--- src/rtl/serial_link_peer_pkg.sv ---
// Shared definitions for the serial link peer: TX FSM states, UART line level, frame sizes.
// Optional build macro SERIAL_PARITY_EN (used by serial_link_peer) adds an even-parity bit.
package serial_link_peer_pkg;

    typedef enum logic [2:0] {
        ST_IDLE   = 3'd0,
        ST_START  = 3'd1,
        ST_DATA   = 3'd2,
        ST_PARITY = 3'd3,
        ST_STOP   = 3'd4
    } tx_state_t;

    localparam logic UART_IDLE_LVL = 1'b1;
    localparam int   DATA_BITS     = 8;

    function automatic logic even_parity(input logic [DATA_BITS-1:0] b);
        return ^b;
    endfunction

endpackage

--- src/rtl/serial_link_peer_byte_fifo.sv ---
// First-word-fall-through byte FIFO with extra-MSB pointers; used for both link directions.
module byte_fifo #(
    parameter int DEPTH_LOG2 = 4
) (
    input  logic       clock,
    input  logic       reset,
    input  logic       push,
    input  logic       pop,
    input  logic [7:0] din,
    output logic [7:0] dout,
    output logic       full,
    output logic       empty
);

    localparam int DEPTH = 1 << DEPTH_LOG2;

    logic [7:0]          mem [DEPTH];
    logic [DEPTH_LOG2:0] wr_ptr;
    logic [DEPTH_LOG2:0] rd_ptr;
    logic                do_push;
    logic                do_pop;

    assign empty = (wr_ptr == rd_ptr);
    assign full  = (wr_ptr[DEPTH_LOG2] != rd_ptr[DEPTH_LOG2]) &&
                   (wr_ptr[DEPTH_LOG2-1:0] == rd_ptr[DEPTH_LOG2-1:0]);

    // A pop on a full FIFO frees the slot the same-cycle push lands in.
    assign do_pop  = pop & ~empty;
    assign do_push = push & (~full | do_pop);

    assign dout = empty ? 8'h00 : mem[rd_ptr[DEPTH_LOG2-1:0]];

    always_ff @(posedge clock) begin
        if (do_push)
            mem[wr_ptr[DEPTH_LOG2-1:0]] <= din;
    end

    always_ff @(posedge clock or posedge reset) begin
        if (reset) begin
            wr_ptr <= '0;
            rd_ptr <= '0;
        end else begin
            if (do_push)
                wr_ptr <= wr_ptr + 1'b1;
            if (do_pop)
                rd_ptr <= rd_ptr + 1'b1;
        end
    end

endmodule

--- src/rtl/serial_link_peer.sv ---
// Far end of the processor byte-serial port: outbound FIFO + UART transmitter, inbound host FIFO.
// Define SERIAL_PARITY_EN for an even-parity bit between data and stop (8E1 instead of 8N1).
module serial_link_peer
    import serial_link_peer_pkg::*;
#(
    parameter int DEPTH_LOG2 = 4,
    parameter int BAUD_DIV   = 868
) (
    input  logic       clock,
    input  logic       reset,
    input  logic       proc_wren_in,
    input  logic [7:0] proc_data_in,
    output logic       proc_ready_out,
    input  logic       proc_rden_in,
    output logic [7:0] proc_data_out,
    output logic       proc_valid_out,
    input  logic [7:0] host_data_in,
    input  logic       host_valid_in,
    output logic       host_ready_out,
    output logic       tx_out,
    output logic       tx_busy_out,
    output logic       overflow_out
);

    localparam int             CW        = (BAUD_DIV > 1) ? $clog2(BAUD_DIV) : 1;
    localparam logic [CW-1:0]  BAUD_LAST = CW'(BAUD_DIV - 1);
    localparam logic [2:0]     LAST_BIT  = 3'(DATA_BITS - 1);

    logic       out_full;
    logic       out_empty;
    logic [7:0] out_head;
    logic       in_full;
    logic       in_empty;
    logic       tx_pop;

    tx_state_t  state;
    logic [CW-1:0] baud;
    logic [2:0] bit_idx;
    logic [7:0] shift;
`ifdef SERIAL_PARITY_EN
    logic       parity;
`endif

    byte_fifo #(.DEPTH_LOG2(DEPTH_LOG2)) u_out_fifo (
        .clock (clock),
        .reset (reset),
        .push  (proc_wren_in),
        .pop   (tx_pop),
        .din   (proc_data_in),
        .dout  (out_head),
        .full  (out_full),
        .empty (out_empty)
    );

    // Host bytes offered while full are taken only if the processor pops in the same cycle.
    byte_fifo #(.DEPTH_LOG2(DEPTH_LOG2)) u_in_fifo (
        .clock (clock),
        .reset (reset),
        .push  (host_valid_in & (host_ready_out | proc_rden_in)),
        .pop   (proc_rden_in),
        .din   (host_data_in),
        .dout  (proc_data_out),
        .full  (in_full),
        .empty (in_empty)
    );

    assign proc_ready_out = ~out_full;
    assign proc_valid_out = ~in_empty;
    assign host_ready_out = ~in_full;

    // Frames are fetched from IDLE or straight out of the last STOP clock for back-to-back sending.
    assign tx_pop = ~out_empty &
                    ((state == ST_IDLE) || ((state == ST_STOP) && (baud == '0)));

    always_ff @(posedge clock or posedge reset) begin
        if (reset) begin
            state       <= ST_IDLE;
            baud        <= '0;
            bit_idx     <= '0;
            shift       <= '0;
`ifdef SERIAL_PARITY_EN
            parity      <= 1'b0;
`endif
            tx_out      <= UART_IDLE_LVL;
            tx_busy_out <= 1'b0;
        end else begin
            case (state)
                ST_IDLE, ST_STOP: begin
                    if (state == ST_STOP && baud != '0) begin
                        baud <= baud - 1'b1;
                    end else if (tx_pop) begin
                        shift       <= out_head;
`ifdef SERIAL_PARITY_EN
                        parity      <= even_parity(out_head);
`endif
                        baud        <= BAUD_LAST;
                        state       <= ST_START;
                        tx_out      <= ~UART_IDLE_LVL;
                        tx_busy_out <= 1'b1;
                    end else begin
                        state       <= ST_IDLE;
                        tx_out      <= UART_IDLE_LVL;
                        tx_busy_out <= 1'b0;
                    end
                end
                ST_START: begin
                    if (baud == '0) begin
                        tx_out  <= shift[0];
                        shift   <= shift >> 1;
                        bit_idx <= '0;
                        baud    <= BAUD_LAST;
                        state   <= ST_DATA;
                    end else begin
                        baud <= baud - 1'b1;
                    end
                end
                ST_DATA: begin
                    if (baud == '0) begin
                        baud <= BAUD_LAST;
                        if (bit_idx == LAST_BIT) begin
`ifdef SERIAL_PARITY_EN
                            state  <= ST_PARITY;
                            tx_out <= parity;
`else
                            state  <= ST_STOP;
                            tx_out <= UART_IDLE_LVL;
`endif
                        end else begin
                            tx_out  <= shift[0];
                            shift   <= shift >> 1;
                            bit_idx <= bit_idx + 1'b1;
                        end
                    end else begin
                        baud <= baud - 1'b1;
                    end
                end
`ifdef SERIAL_PARITY_EN
                ST_PARITY: begin
                    if (baud == '0) begin
                        baud   <= BAUD_LAST;
                        state  <= ST_STOP;
                        tx_out <= UART_IDLE_LVL;
                    end else begin
                        baud <= baud - 1'b1;
                    end
                end
`endif
                default: begin
                    state       <= ST_IDLE;
                    tx_out      <= UART_IDLE_LVL;
                    tx_busy_out <= 1'b0;
                end
            endcase
        end
    end

    always_ff @(posedge clock or posedge reset) begin
        if (reset)
            overflow_out <= 1'b0;
        else if (proc_wren_in & out_full & ~tx_pop)
            overflow_out <= 1'b1;
    end

endmodule
--- config.mk ---
export PLATFORM = asap7
export DESIGN_NAME = serial_link_peer
export DESIGN_NICKNAME = d
export VERILOG_FILES = /design/src/rtl/serial_link_peer_pkg.sv /design/src/rtl/serial_link_peer_byte_fifo.sv /design/src/rtl/serial_link_peer.sv
export SDC_FILE = /design/constraint.sdc
export NUM_CORES = 1
export LEC_CHECK = 0
export BUFFER_PORTS_ARGS = -buffer_cell BUFx4_ASAP7_75t_R
export CORE_MARGIN = 1.2
export CORE_UTILIZATION = 30
export CORNER = BC
export DETAILED_ROUTE_END_ITERATION = 10
export GPL_TIMING_DRIVEN = 0
export PLACE_DENSITY_LB_ADDON = 0.12
export SLEW_MARGIN = 40
export SYNTH_ARGS = -nofsm -noshare
export SYNTH_HDL_FRONTEND = slang
export SYNTH_HIERARCHICAL = 1
export SYNTH_MINIMUM_KEEP_SIZE = 0
export SYNTH_SLANG_ARGS = --single-unit
--- constraint.sdc ---
# times in ps, capacitances in fF
create_clock -name clock -period 430 [get_ports clock]
set_input_delay 21.5 -clock clock [delete_from_list [all_inputs] [get_ports clock]]
set_output_delay 21.5 -clock clock [all_outputs]
set_load 2 [all_outputs]
==> tab_implementation.tex, run 1 <==
\begin{tabular}{lr}
\hline
Metric & Value \\
\hline
\multicolumn{2}{l}{\textbf{Die}} \\
Die area & 891.0 µm² \\
Number of standard-cell rows in the floorplan & 101 \\
Area of the core & 746.6 µm² \\
Effective utilization at floorplan & 0.3028 \\
Die height & 29.85 µm \\
Horizontal die dimension & 29.85 µm \\
IO Pins & 35 \\
\multicolumn{2}{l}{\textbf{Critical path}} \\
Critical Path AT & 431 ps \\
Critical path required time & 489 ps \\
FF-to-FF path depth & 15 \\
Largest driver fanout on the critical path & 12 \\
CP Launch Type & flop \\
Category of the worst setup path capture point & flop \\
Startpoint-to-endpoint class of the critical path & reg -> reg \\
\multicolumn{2}{l}{\textbf{Timing}} \\
Total setup violations reported at the end of the flow & 0 \\
Worst Tran Pin Value & 76.89 ps \\
Timing-limited maximum frequency & 2691 MHz \\
Setup total negative slack & 0 ps \\
Number of pins with negative max-slew slack in the final report & 0 \\
Final hold vios & 0 \\
Crit share post-route & 0.8642 \\
RSZ-0062 raised after global routing & false \\
Fin crit period & 371.6 ps \\
Worst slew slack as a fraction of its limit & 0.7597 \\
Clock Skews & 7.081 ps \\
Post-layout worst setup margin & 58.41 ps \\
\multicolumn{2}{l}{\textbf{Power}} \\
Switch share & 0.3322 \\
Worst VDD drop & 10.12 mV \\
Part of the power in the clock network & 0.154 \\
Leak pwr & 0.1684 µW \\
Pint & 3586 µW \\
Part of the total power dissipated in sequential elements & 0.401 \\
Overall power & 5371 µW \\
Share of power burned in combinational logic & 0.444 \\
Switching pwr & 1784 µW \\
Pwr Density & 21540 nW/µm² \\
\multicolumn{2}{l}{\textbf{Route}} \\
DR pass1 iterations & 4 \\
Violation count after the first detailed-routing iteration & 277 \\
Routed wire length & 5815 µm \\
Final antenna-violating net count & 0 \\
Routed length on M3 & 2751 µm \\
Via/cell ratio & 7.370 \\
DRC Markers & 0 \\
Routed M2 length & 2648 µm \\
Vias post-DR & 15650 \\
M4 layer wire length in the routed design & 290 µm \\
Mean routed wirelength per cell & 2.738 µm \\
\multicolumn{2}{l}{\textbf{Place}} \\
DPL Wire Length & 4100 µm \\
Port Buffer Count & 34 \\
RD Place Congestion & 0.5850 \\
Setup Slack @ Placement & 54.95 ps \\
Cell area reported after detailed placement & 238.8 µm² \\
Total instance count after detailed placement & 2046 \\
\multicolumn{2}{l}{\textbf{Synthesis}} \\
Post-synth cell types & 44 \\
Number of register bits inferred by synthesis & 303 \\
Netlist Area Pre-Place & 226.0 µm² \\
Sequential share of the synthesized area & 0.4091 \\
Post-synthesis instance total & 1715 \\
Proportion of netlist area held by the largest area contributor & 0.3302 \\
Arithmetic-cell share of the synthesized area counting full adders, half adders and majority gates & 0 \\
Combinational family with the most area after synthesis & compound AO/OA/AOI/OAI gates \\
Most area-hungry cell type in the Yosys netlist & DFFHQNx1 \\
Area fraction in compound gates after synthesis & 0.2328 \\
Yosys warns & 34 \\
Xor and xnor area share after synthesis & 0.02341 \\
Mean cell area of the mapped netlist & 0.1318 µm² \\
Area contributors post-synth & DFFHQNx1 33\%, NAND2x1 13\%, OA21x2 10\% \\
Simple-gate area share of the yosys netlist & 0.2290 \\
\multicolumn{2}{l}{\textbf{Cells and area}} \\
Count of nets after finishing & 1880 \\
Post-Layout Cell Count & 2124 \\
Layout Cell Area excl Fill & 249.3 µm² \\
Antenna Cells & 0 \\
Area Overhead vs Synth & 10.29\% \\
Ratio of cells with drive above 1 in the final layout & 0.3624 \\
\multicolumn{2}{l}{\textbf{Clock network}} \\
\# Post-CTS Setup Buffers & 0 \\
\# hold bufs at CTS & 41 \\
Clock tree buffer depth & 3 \\
H-tree levels & 1 \\
Clock transition at path regs & 13 ps \\
Clock root cell & BUFx8 \\
TritonCTS clock tree & done \\
Resized Gates After CTS & 0 \\
Number of clock sinks & 303 \\
Number of clock buffers inserted by TritonCTS & 19 \\
Clock insertion delay at the later pin of the skew report & 71 ps \\
\multicolumn{2}{l}{\textbf{Flow run}} \\
Number of max-cap violations & 0 \\
\multicolumn{2}{l}{\textbf{Status}} \\
Run status & complete, no violations \\
\multicolumn{2}{l}{\textbf{GRT}} \\
Pin count of the biggest net entering global routing & 28 \\
First-pass GRT wire length & 8384 µm \\
Grt total ovfl & 0 \\
All-layer global routing usage & 0.07581 \\
Vias in the first global route & 13650 \\
\multicolumn{2}{l}{\textbf{Min path}} \\
Class of the tightest hold or removal check & in -> async \\
\hline
\end{tabular}
flip-flops by register name, summed over array words and instances, names as in the netlist:
name,cells
u_out_fifo/mem,128
u_in_fifo/wr_ptr,5
tx_out,1
tx_busy_out,1
state,3
bit_idx,3
baud,10
overflow_out,1
u_in_fifo/mem,128
u_out_fifo/rd_ptr,5
u_out_fifo/wr_ptr,5
u_in_fifo/rd_ptr,5
shift,8
per-stage QoR:
stage,util,hold WS [ps]
after floorplan,-,19.60
after global placement,0.3199,37.59
after detailed placement,0.3199,37.71
after CTS,0.3334,0.2515
after global routing,0.3339,0.3294
final,0.3339,2.692
power by group through the flow:
stage | Clock [µW] | Sequential, µW | Combinational, µW
final | 829 | 2160 | 2390
after detailed placement | 0 | 2190 | 2360
after CTS | 845 | 2160 | 2390
after floorplan | 0 | 2170 | 2020
after global routing | 876 | 2180 | 2480
after global placement | 0 | 2190 | 2360
cells in the mapped netlist (all sizes together):
cell type  number
AND2           21
AND3           92
AND4            3
AND5            6
AO21          113
AO32            2
AO33            1
AOI21           7
AOI211          1
AOI22           7
BUF           143
DFFASRHQN      47
DFFHQN        256
INV           170
NAND2         340
NOR2           14
NOR3            1
OA21          229
OA211         120
OA22            1
OAI21          13
OAI22           9
OR2            10
OR3            24
OR4            41
OR5             9
TIEHI           3
XNOR2          18
XOR2           14
placed cells by master (no fill, tap or decap), types with 16 or more instances in the layout:
cell type and count:
AND2x2 19, OA211x2 120, BUFx3 21, BUFx12f 16, DFFHQNx1 256, DFFASRHQNx1 47, AND3x1 91, OR3x1 24
BUFx4 35, OA21x2 229, INVx1 170, BUFx2 118, AO21x1 112, OR4x1 40, BUFx16f 16, TIEHIx1 47
NAND2x1 329, BUFx6f 32
final cells by class:
type,instances,area [µm²]
Multi-Input combinational cell,1096,109.7
Fill cell,3575,497.3
Timing Repair Buffer,79,6.896
Clock inverter,3,0.2770
Buffer,143,16.30
Tie cell,47,2.056
Sequential cell,303,92.47
Tap cell,253,7.377
Clock buffer,30,6.794
Inverter,170,7.450
kinds of logic (layout without fill, tap and decap cells):
group,after synthesis,count (layout)
DFF,303,303
xor gates and xnor gates,32,32
AOI/OAI and AO/OA,503,503
other,3,47
and+or+nand+nor,561,561
buffers and inverters,313,425
path summary, 6_finish.rpt:
path | startpoint | endpoint | slack (ps)
max in group asynchronous | reset | u_in_fifo/wr_ptr[3] | 359
worst max register to register | u_out_fifo/wr_ptr[1] | u_out_fifo/mem[4][2] | 58
min in group clock | host_data_in[5] | u_in_fifo/mem[6][5] | 5
worst max-delay path | u_out_fifo/wr_ptr[1] | u_out_fifo/mem[4][2] | 58
worst min-delay path | reset | shift[7] | 3
worst min register to register | overflow_out | overflow_out | 38
worst max-delay path, stage by stage (launching register included):
cell and delay, ps:
DFFASRHQNx1 42, BUFx6f 18, XOR2x2 21, OR5x1 34, BUFx2 26, INVx1 12, NOR2x1 15, OA21x2 18
BUFx6f 14, BUFx4f 20, INVx1 21, BUFx3 24, AO21x1 20, BUFx3 22, BUFx3 23, OA21x2 18
layer usage:
metal  global-route usage  vias to the layer above  share of wire
M1                      -                     5959              -
M2                 0.1950                     9024           0.46
M3                 0.1506                      593           0.47
M4                0.01112                       77          0.050
M5                0.01192                        0          0.021
M6                      0                        0              0
M7                      0                        -              0
Power figures use the tool's default switching activity.
==> run 2: changes to the inputs <==
--- a/config.mk
+++ b/config.mk
@@ -11,6 +11,7 @@
 export CORNER = BC
 export DETAILED_ROUTE_END_ITERATION = 10
 export GPL_TIMING_DRIVEN = 0
+export MAX_ROUTING_LAYER = M5
 export PLACE_DENSITY_LB_ADDON = 0.12
 export SLEW_MARGIN = 40
 export SYNTH_ARGS = -nofsm -noshare
==> tab_implementation.tex, run 2 (synthesis gave the netlist of run 1 again) <==
\begin{tabular}{lr}
\hline
Metric & Value \\
\hline
\multicolumn{2}{l}{\textbf{Critical path}} \\
Category of the worst setup path capture point & flop \\
Critical Path AT & 433 ps \\
Startpoint-to-endpoint class of the critical path & reg -> reg \\
Largest driver fanout on the critical path & 12 \\
Critical path required time & 489 ps \\
CP Launch Type & flop \\
\multicolumn{2}{l}{\textbf{Cells and area}} \\
Most frequent cells in the layout & 329 x NAND2x1, 256 x DFFHQNx1, 229 x OA21x2 \\
Count of nets after finishing & 1880 \\
Antenna Cells & 0 \\
Layout Cell Area excl Fill & 249.3 µm² \\
Ratio of cells with drive above 1 in the final layout & 0.3624 \\
Commonest non-fill, non-tap cell in the layout & NAND2x1 \\
Area Overhead vs Synth & 10.29\% \\
Filler cells & 3577 \\
\multicolumn{2}{l}{\textbf{Clock network}} \\
Number of clock buffers inserted by TritonCTS & 19 \\
Clock insertion delay at the later pin of the skew report & 70 ps \\
Resized Gates After CTS & 0 \\
\# Post-CTS Setup Buffers & 0 \\
\# hold bufs at CTS & 41 \\
Clock transition at path regs & 14 ps \\
Clock tree buffer depth & 3 \\
Clock root cell & BUFx8 \\
TritonCTS clock tree & done \\
H-tree levels & 1 \\
Number of clock sinks & 303 \\
\multicolumn{2}{l}{\textbf{Route}} \\
Final antenna-violating net count & 0 \\
Violation count after the first detailed-routing iteration & 274 \\
DRC Markers & 0 \\
Routed length on M3 & 2751 µm \\
Routed M2 length & 2657 µm \\
M4 layer wire length in the routed design & 282 µm \\
Via/cell ratio & 7.297 \\
Routed wire length & 5802 µm \\
Vias post-DR & 15500 \\
DR pass1 iterations & 4 \\
Mean routed wirelength per cell & 2.732 µm \\
\multicolumn{2}{l}{\textbf{Timing}} \\
Worst slew slack as a fraction of its limit & 0.7623 \\
Final hold vios & 0 \\
Post-layout worst setup margin & 55.74 ps \\
Total setup violations reported at the end of the flow & 0 \\
Timing-limited maximum frequency & 2672 MHz \\
Crit share post-route & 0.8704 \\
Worst hold slack & 4.649 ps \\
Setup total negative slack & 0 ps \\
RSZ-0062 raised after global routing & false \\
Clock Skews & 7.225 ps \\
Number of pins with negative max-slew slack in the final report & 0 \\
Fin crit period & 374.3 ps \\
Worst Tran Pin Value & 76.08 ps \\
\multicolumn{2}{l}{\textbf{GRT}} \\
Vias in the first global route & 13630 \\
First-pass GRT wire length & 8385 µm \\
All-layer global routing usage & 0.09869 \\
Pin count of the biggest net entering global routing & 28 \\
Grt total ovfl & 0 \\
\multicolumn{2}{l}{\textbf{Die}} \\
Horizontal die dimension & 29.85 µm \\
Number of standard-cell rows in the floorplan & 101 \\
IO Pins & 35 \\
Effective utilization at floorplan & 0.3028 \\
Die height & 29.85 µm \\
Die area & 891.0 µm² \\
Area of the core & 746.6 µm² \\
\multicolumn{2}{l}{\textbf{Power}} \\
Pwr Density & 21530 nW/µm² \\
Worst VDD drop & 10.13 mV \\
Leak pwr & 0.1684 µW \\
\multicolumn{2}{l}{\textbf{Flow run}} \\
Number of max-cap violations & 0 \\
\multicolumn{2}{l}{\textbf{Place}} \\
RD Place Congestion & 0.6594 \\
Port Buffer Count & 34 \\
DPL Wire Length & 4100 µm \\
Setup Slack @ Placement & 54.81 ps \\
Cell area reported after detailed placement & 238.8 µm² \\
\multicolumn{2}{l}{\textbf{Min path}} \\
Class of the tightest hold or removal check & in -> async \\
\multicolumn{2}{l}{\textbf{Status}} \\
Run status & complete, no violations \\
\hline
\end{tabular}
[run 2: cell type report]
| type | count | area [µm²] | area share |
|---|---|---|---|
| multi-input combinational | 1096 | 109.7 | 0.4400 |
| sequential | 303 | 92.47 | 0.3709 |
| buffer | 143 | 16.30 | 0.06538 |
| inverter | 170 | 7.450 | 0.02988 |
| tap | 253 | 7.377 | 0.02959 |
| timing repair buffer | 79 | 6.896 | 0.02766 |
| clock buffer | 30 | 6.794 | 0.02725 |
| tie | 47 | 2.056 | 0.008246 |
| clock inverter | 3 | 0.2770 | 0.001111 |
[run 2: metrics by stage]
step	total power (µW)	std cells	utilization
2_1_floorplan	4182	1759	-
3_3_place_gp	4555	2046	0.3199
3_5_place_dp	4559	2046	0.3199
4_1_cts	5391	2120	0.3334
5_1_grt	5539	2124	0.3339
6_report	5369	2124	0.3339
[run 2: path summary, 6_finish.rpt]
| path | cells past startpoint | from | endpoint | slack, ps |
|---|---|---|---|---|
| min reg2reg | 1 | overflow_out | overflow_out | 38 |
| max in group asynchronous | 7 | reset | u_in_fifo/wr_ptr[3] | 360 |
| min | 5 | reset | shift[2] | 5 |
| max reg2reg | 15 | u_out_fifo/wr_ptr[1] | u_out_fifo/mem[4][2] | 56 |
| max | 15 | u_out_fifo/wr_ptr[1] | u_out_fifo/mem[4][2] | 56 |
| min in group clock | 4 | proc_data_in[3] | u_out_fifo/mem[8][3] | 6 |
[run 2: report_power, final]
| group | internal [µW] | switching, µW | total, µW |
|---|---|---|---|
| clock | 434 | 393 | 827 |
| combinational | 1300 | 1090 | 2390 |
| sequential | 1850 | 304 | 2160 |
[run 2: worst max-delay path, stage by stage (launching register included)]
cell         delay, ps
DFFASRHQNx1         43
BUFx6f              18
XOR2x2              21
OR5x1               34
BUFx2               27
INVx1               12
NOR2x1              15
OA21x2              18
BUFx6f              14
BUFx4f              20
INVx1               21
BUFx3               24
AO21x1              21
BUFx3               22
BUFx3               23
OA21x2              18
[run 2: per-layer routing]
metal | GRT usage | share of wire | vias to the layer above
M1 | - | - | 5961
M2 | 0.1951 | 0.46 | 8905
M3 | 0.1516 | 0.47 | 564
M4 | 0.01031 | 0.049 | 69
M5 | 0.01076 | 0.019 | 0
M6 | - | 0 | 0
M7 | - | 0 | -
==> run 3: changes to the inputs <==
--- a/config.mk
+++ b/config.mk
@@ -5,11 +5,11 @@
 export SDC_FILE = /design/constraint.sdc
 export NUM_CORES = 1
 export LEC_CHECK = 0
-export BUFFER_PORTS_ARGS = -buffer_cell BUFx4_ASAP7_75t_R
 export CORE_MARGIN = 1.2
 export CORE_UTILIZATION = 30
 export CORNER = BC
 export DETAILED_ROUTE_END_ITERATION = 10
+export DONT_BUFFER_PORTS = 1
 export GPL_TIMING_DRIVEN = 0
 export MAX_ROUTING_LAYER = M5
 export PLACE_DENSITY_LB_ADDON = 0.12
==> tab_implementation.tex, run 3 (synthesis gave the netlist of run 1 again) <==
\begin{tabular}{lr}
\hline
Metric & Value \\
\hline
\multicolumn{2}{l}{\textbf{Critical path}} \\
Startpoint-to-endpoint class of the critical path & reg -> reg \\
Slowest cell on the critical path & DFFASRHQNx1 \\
Family with the most delay on the worst path & buffers and inverters \\
Largest stage delay on the critical path & 42 ps \\
Combined buffer and inverter count along the critical path & 10 \\
Endpoint of the most critical register-to-register path & u\_out\_fifo/mem[0][7] \\
CP Launch Type & flop \\
Crit-path most repeated cell & BUFx6f \\
Category of the worst setup path capture point & flop \\
Cells along the critical path & BUFx6f -> XOR2x2 -> OR5x1 -> BUFx2 -> INVx1 -> NOR2x1 -> OA21x2 -> BUFx6f -> BUFx4f -> INVx1 -> BUFx3 -> AO21x1 -> BUFx6f -> BUFx12f -> OA21x2 -> BUFx2 \\
FF-to-FF path depth & 16 \\
Critical path required time & 490 ps \\
Register-to-register setup slack & 53 ps \\
Start of the worst register-to-register path & u\_out\_fifo/wr\_ptr[0] \\
Largest driver fanout on the critical path & 12 \\
Critical Path AT & 437 ps \\
\multicolumn{2}{l}{\textbf{Route}} \\
Routed M2 length & 2705 µm \\
Routed length on M3 & 2815 µm \\
Via/cell ratio & 7.267 \\
M4 layer wire length in the routed design & 327 µm \\
Highest routing layer actually used & M5 \\
Vias post-DR & 15570 \\
Routed wire length & 5943 µm \\
Mean routed wirelength per cell & 2.775 µm \\
DR pass1 iterations & 4 \\
DRC Markers & 0 \\
Violation count after the first detailed-routing iteration & 375 \\
Final antenna-violating net count & 0 \\
\multicolumn{2}{l}{\textbf{Cells and area}} \\
Antenna Cells & 0 \\
Most frequent cells in the layout & 329 x NAND2x1, 256 x DFFHQNx1, 229 x OA21x2 \\
Layout Cell Area excl Fill & 250.8 µm² \\
Ratio of cells with drive above 1 in the final layout & 0.3690 \\
Area Overhead vs Synth & 10.95\% \\
Count of nets after finishing & 1897 \\
Filler cells & 3558 \\
Commonest non-fill, non-tap cell in the layout & NAND2x1 \\
\multicolumn{2}{l}{\textbf{Die}} \\
IO Pins & 35 \\
Horizontal die dimension & 29.85 µm \\
Die height & 29.85 µm \\
Effective utilization at floorplan & 0.3028 \\
Number of standard-cell rows in the floorplan & 101 \\
Area of the core & 746.6 µm² \\
Die area & 891.0 µm² \\
\multicolumn{2}{l}{\textbf{Status}} \\
Run status & complete, no violations \\
\multicolumn{2}{l}{\textbf{GRT}} \\
Pin count of the biggest net entering global routing & 28 \\
Grt total ovfl & 0 \\
All-layer global routing usage & 0.1011 \\
First-pass GRT wire length & 8547 µm \\
Vias in the first global route & 13670 \\
\multicolumn{2}{l}{\textbf{Timing}} \\
RSZ-0062 raised after global routing & false \\
Number of pins with negative max-slew slack in the final report & 0 \\
Worst Tran Pin Value & 74.28 ps \\
Setup total negative slack & 0 ps \\
Timing-limited maximum frequency & 2653 MHz \\
Fin crit period & 377.0 ps \\
Crit share post-route & 0.8767 \\
Clock Skews & 8.402 ps \\
Worst slew slack as a fraction of its limit & 0.7679 \\
Final hold vios & 0 \\
Total setup violations reported at the end of the flow & 0 \\
\multicolumn{2}{l}{\textbf{Place}} \\
RD Place Congestion & 0.6292 \\
DPL Wire Length & 4143 µm \\
Port Buffer Count & 0 \\
Cell area reported after detailed placement & 235.4 µm² \\
\multicolumn{2}{l}{\textbf{Clock network}} \\
Clock insertion delay at the later pin of the skew report & 71 ps \\
Number of clock buffers inserted by TritonCTS & 19 \\
H-tree levels & 1 \\
TritonCTS clock tree & done \\
Clock tree buffer depth & 3 \\
Clock root cell & BUFx8 \\
Clock transition at path regs & 13 ps \\
\# Post-CTS Setup Buffers & 0 \\
Number of clock sinks & 303 \\
\multicolumn{2}{l}{\textbf{Min path}} \\
Class of the tightest hold or removal check & in -> async \\
\multicolumn{2}{l}{\textbf{Power}} \\
Switching pwr & 1801 µW \\
Part of the total power dissipated in sequential elements & 0.396 \\
Pint & 3652 µW \\
Share of power burned in combinational logic & 0.433 \\
Leak pwr & 0.1692 µW \\
Switch share & 0.3303 \\
Pwr Density & 21740 nW/µm² \\
Part of the power in the clock network & 0.171 \\
Worst VDD drop & 9.048 mV \\
\multicolumn{2}{l}{\textbf{Flow run}} \\
Number of max-cap violations & 0 \\
\hline
\end{tabular}
[run 3: worst max path at each step]
stage,slack [ps],endpoint,startpoint,cells after the start
2_1_floorplan,97,u_out_fifo/mem[4][0],u_out_fifo/wr_ptr[0],15
3_3_place_gp,55,u_out_fifo/mem[4][6],u_out_fifo/rd_ptr[2],14
3_5_place_dp,53,u_out_fifo/mem[4][4],u_out_fifo/rd_ptr[2],14
4_1_cts,54,u_out_fifo/mem[4][4],u_out_fifo/wr_ptr[0],15
5_1_grt,37,u_out_fifo/mem[4][4],u_out_fifo/wr_ptr[0],15
6_report,53,u_out_fifo/mem[0][7],u_out_fifo/wr_ptr[0],16
[run 3: tightest hold or removal path: cells and delay by family]
| family | cells | cell delay (ps) |
|---|---|---|
| buffers and inverters | 5 | 72 |
[run 3: layer usage]
layer,vias to the layer above,GRT usage
M2,8865,0.2002
M3,630,0.1538
M7,-,-
M1,5996,-
M6,0,-
M5,0,0.009463
M4,74,0.01356
[run 3: per-stage QoR]
step	std cells	utilization	total power [µW]	setup slack (ps)	hold WS, ps
detailed placement	2012	0.3152	4474	53.16	24.85
global placement	2012	0.3152	4471	54.56	24.75
CTS	2139	0.3354	5478	54.25	0.1295
global route	2142	0.3359	5632	37.13	1.122
finish	2142	0.3359	5453	53.04	4.287
floorplan	1759	-	4182	97.44	19.60
[run 3: repair_timing]
item                                    in CTS  in global routing
gates resized for setup                      0                  0
hold buffers                                93                  1
endpoints found under the setup margin       0                  0
hold endpoints to repair                   312                  7
[run 3: layout make-up]
| cell class | count | area [µm²] | area share |
|---|---|---|---|
| buffer | 143 | 16.30 | 0.06500 |
| clock buffer | 30 | 7.917 | 0.03157 |
| clock inverter | 4 | 0.3791 | 0.001512 |
| inverter | 170 | 7.450 | 0.02971 |
| multi-input combinational | 1096 | 109.7 | 0.4374 |
| sequential | 303 | 92.47 | 0.3687 |
| tap | 253 | 7.377 | 0.02942 |
| tie | 47 | 2.056 | 0.008197 |
| timing repair buffer | 96 | 7.144 | 0.02849 |
[run 3: power by group through the flow]
stage	clock [µW]	combinational [µW]	sequential [µW]
floorplan	0	2020	2170
global placement	0	2270	2200
detailed placement	0	2280	2200
CTS	949	2370	2160
global route	978	2470	2180
finish	932	2360	2160
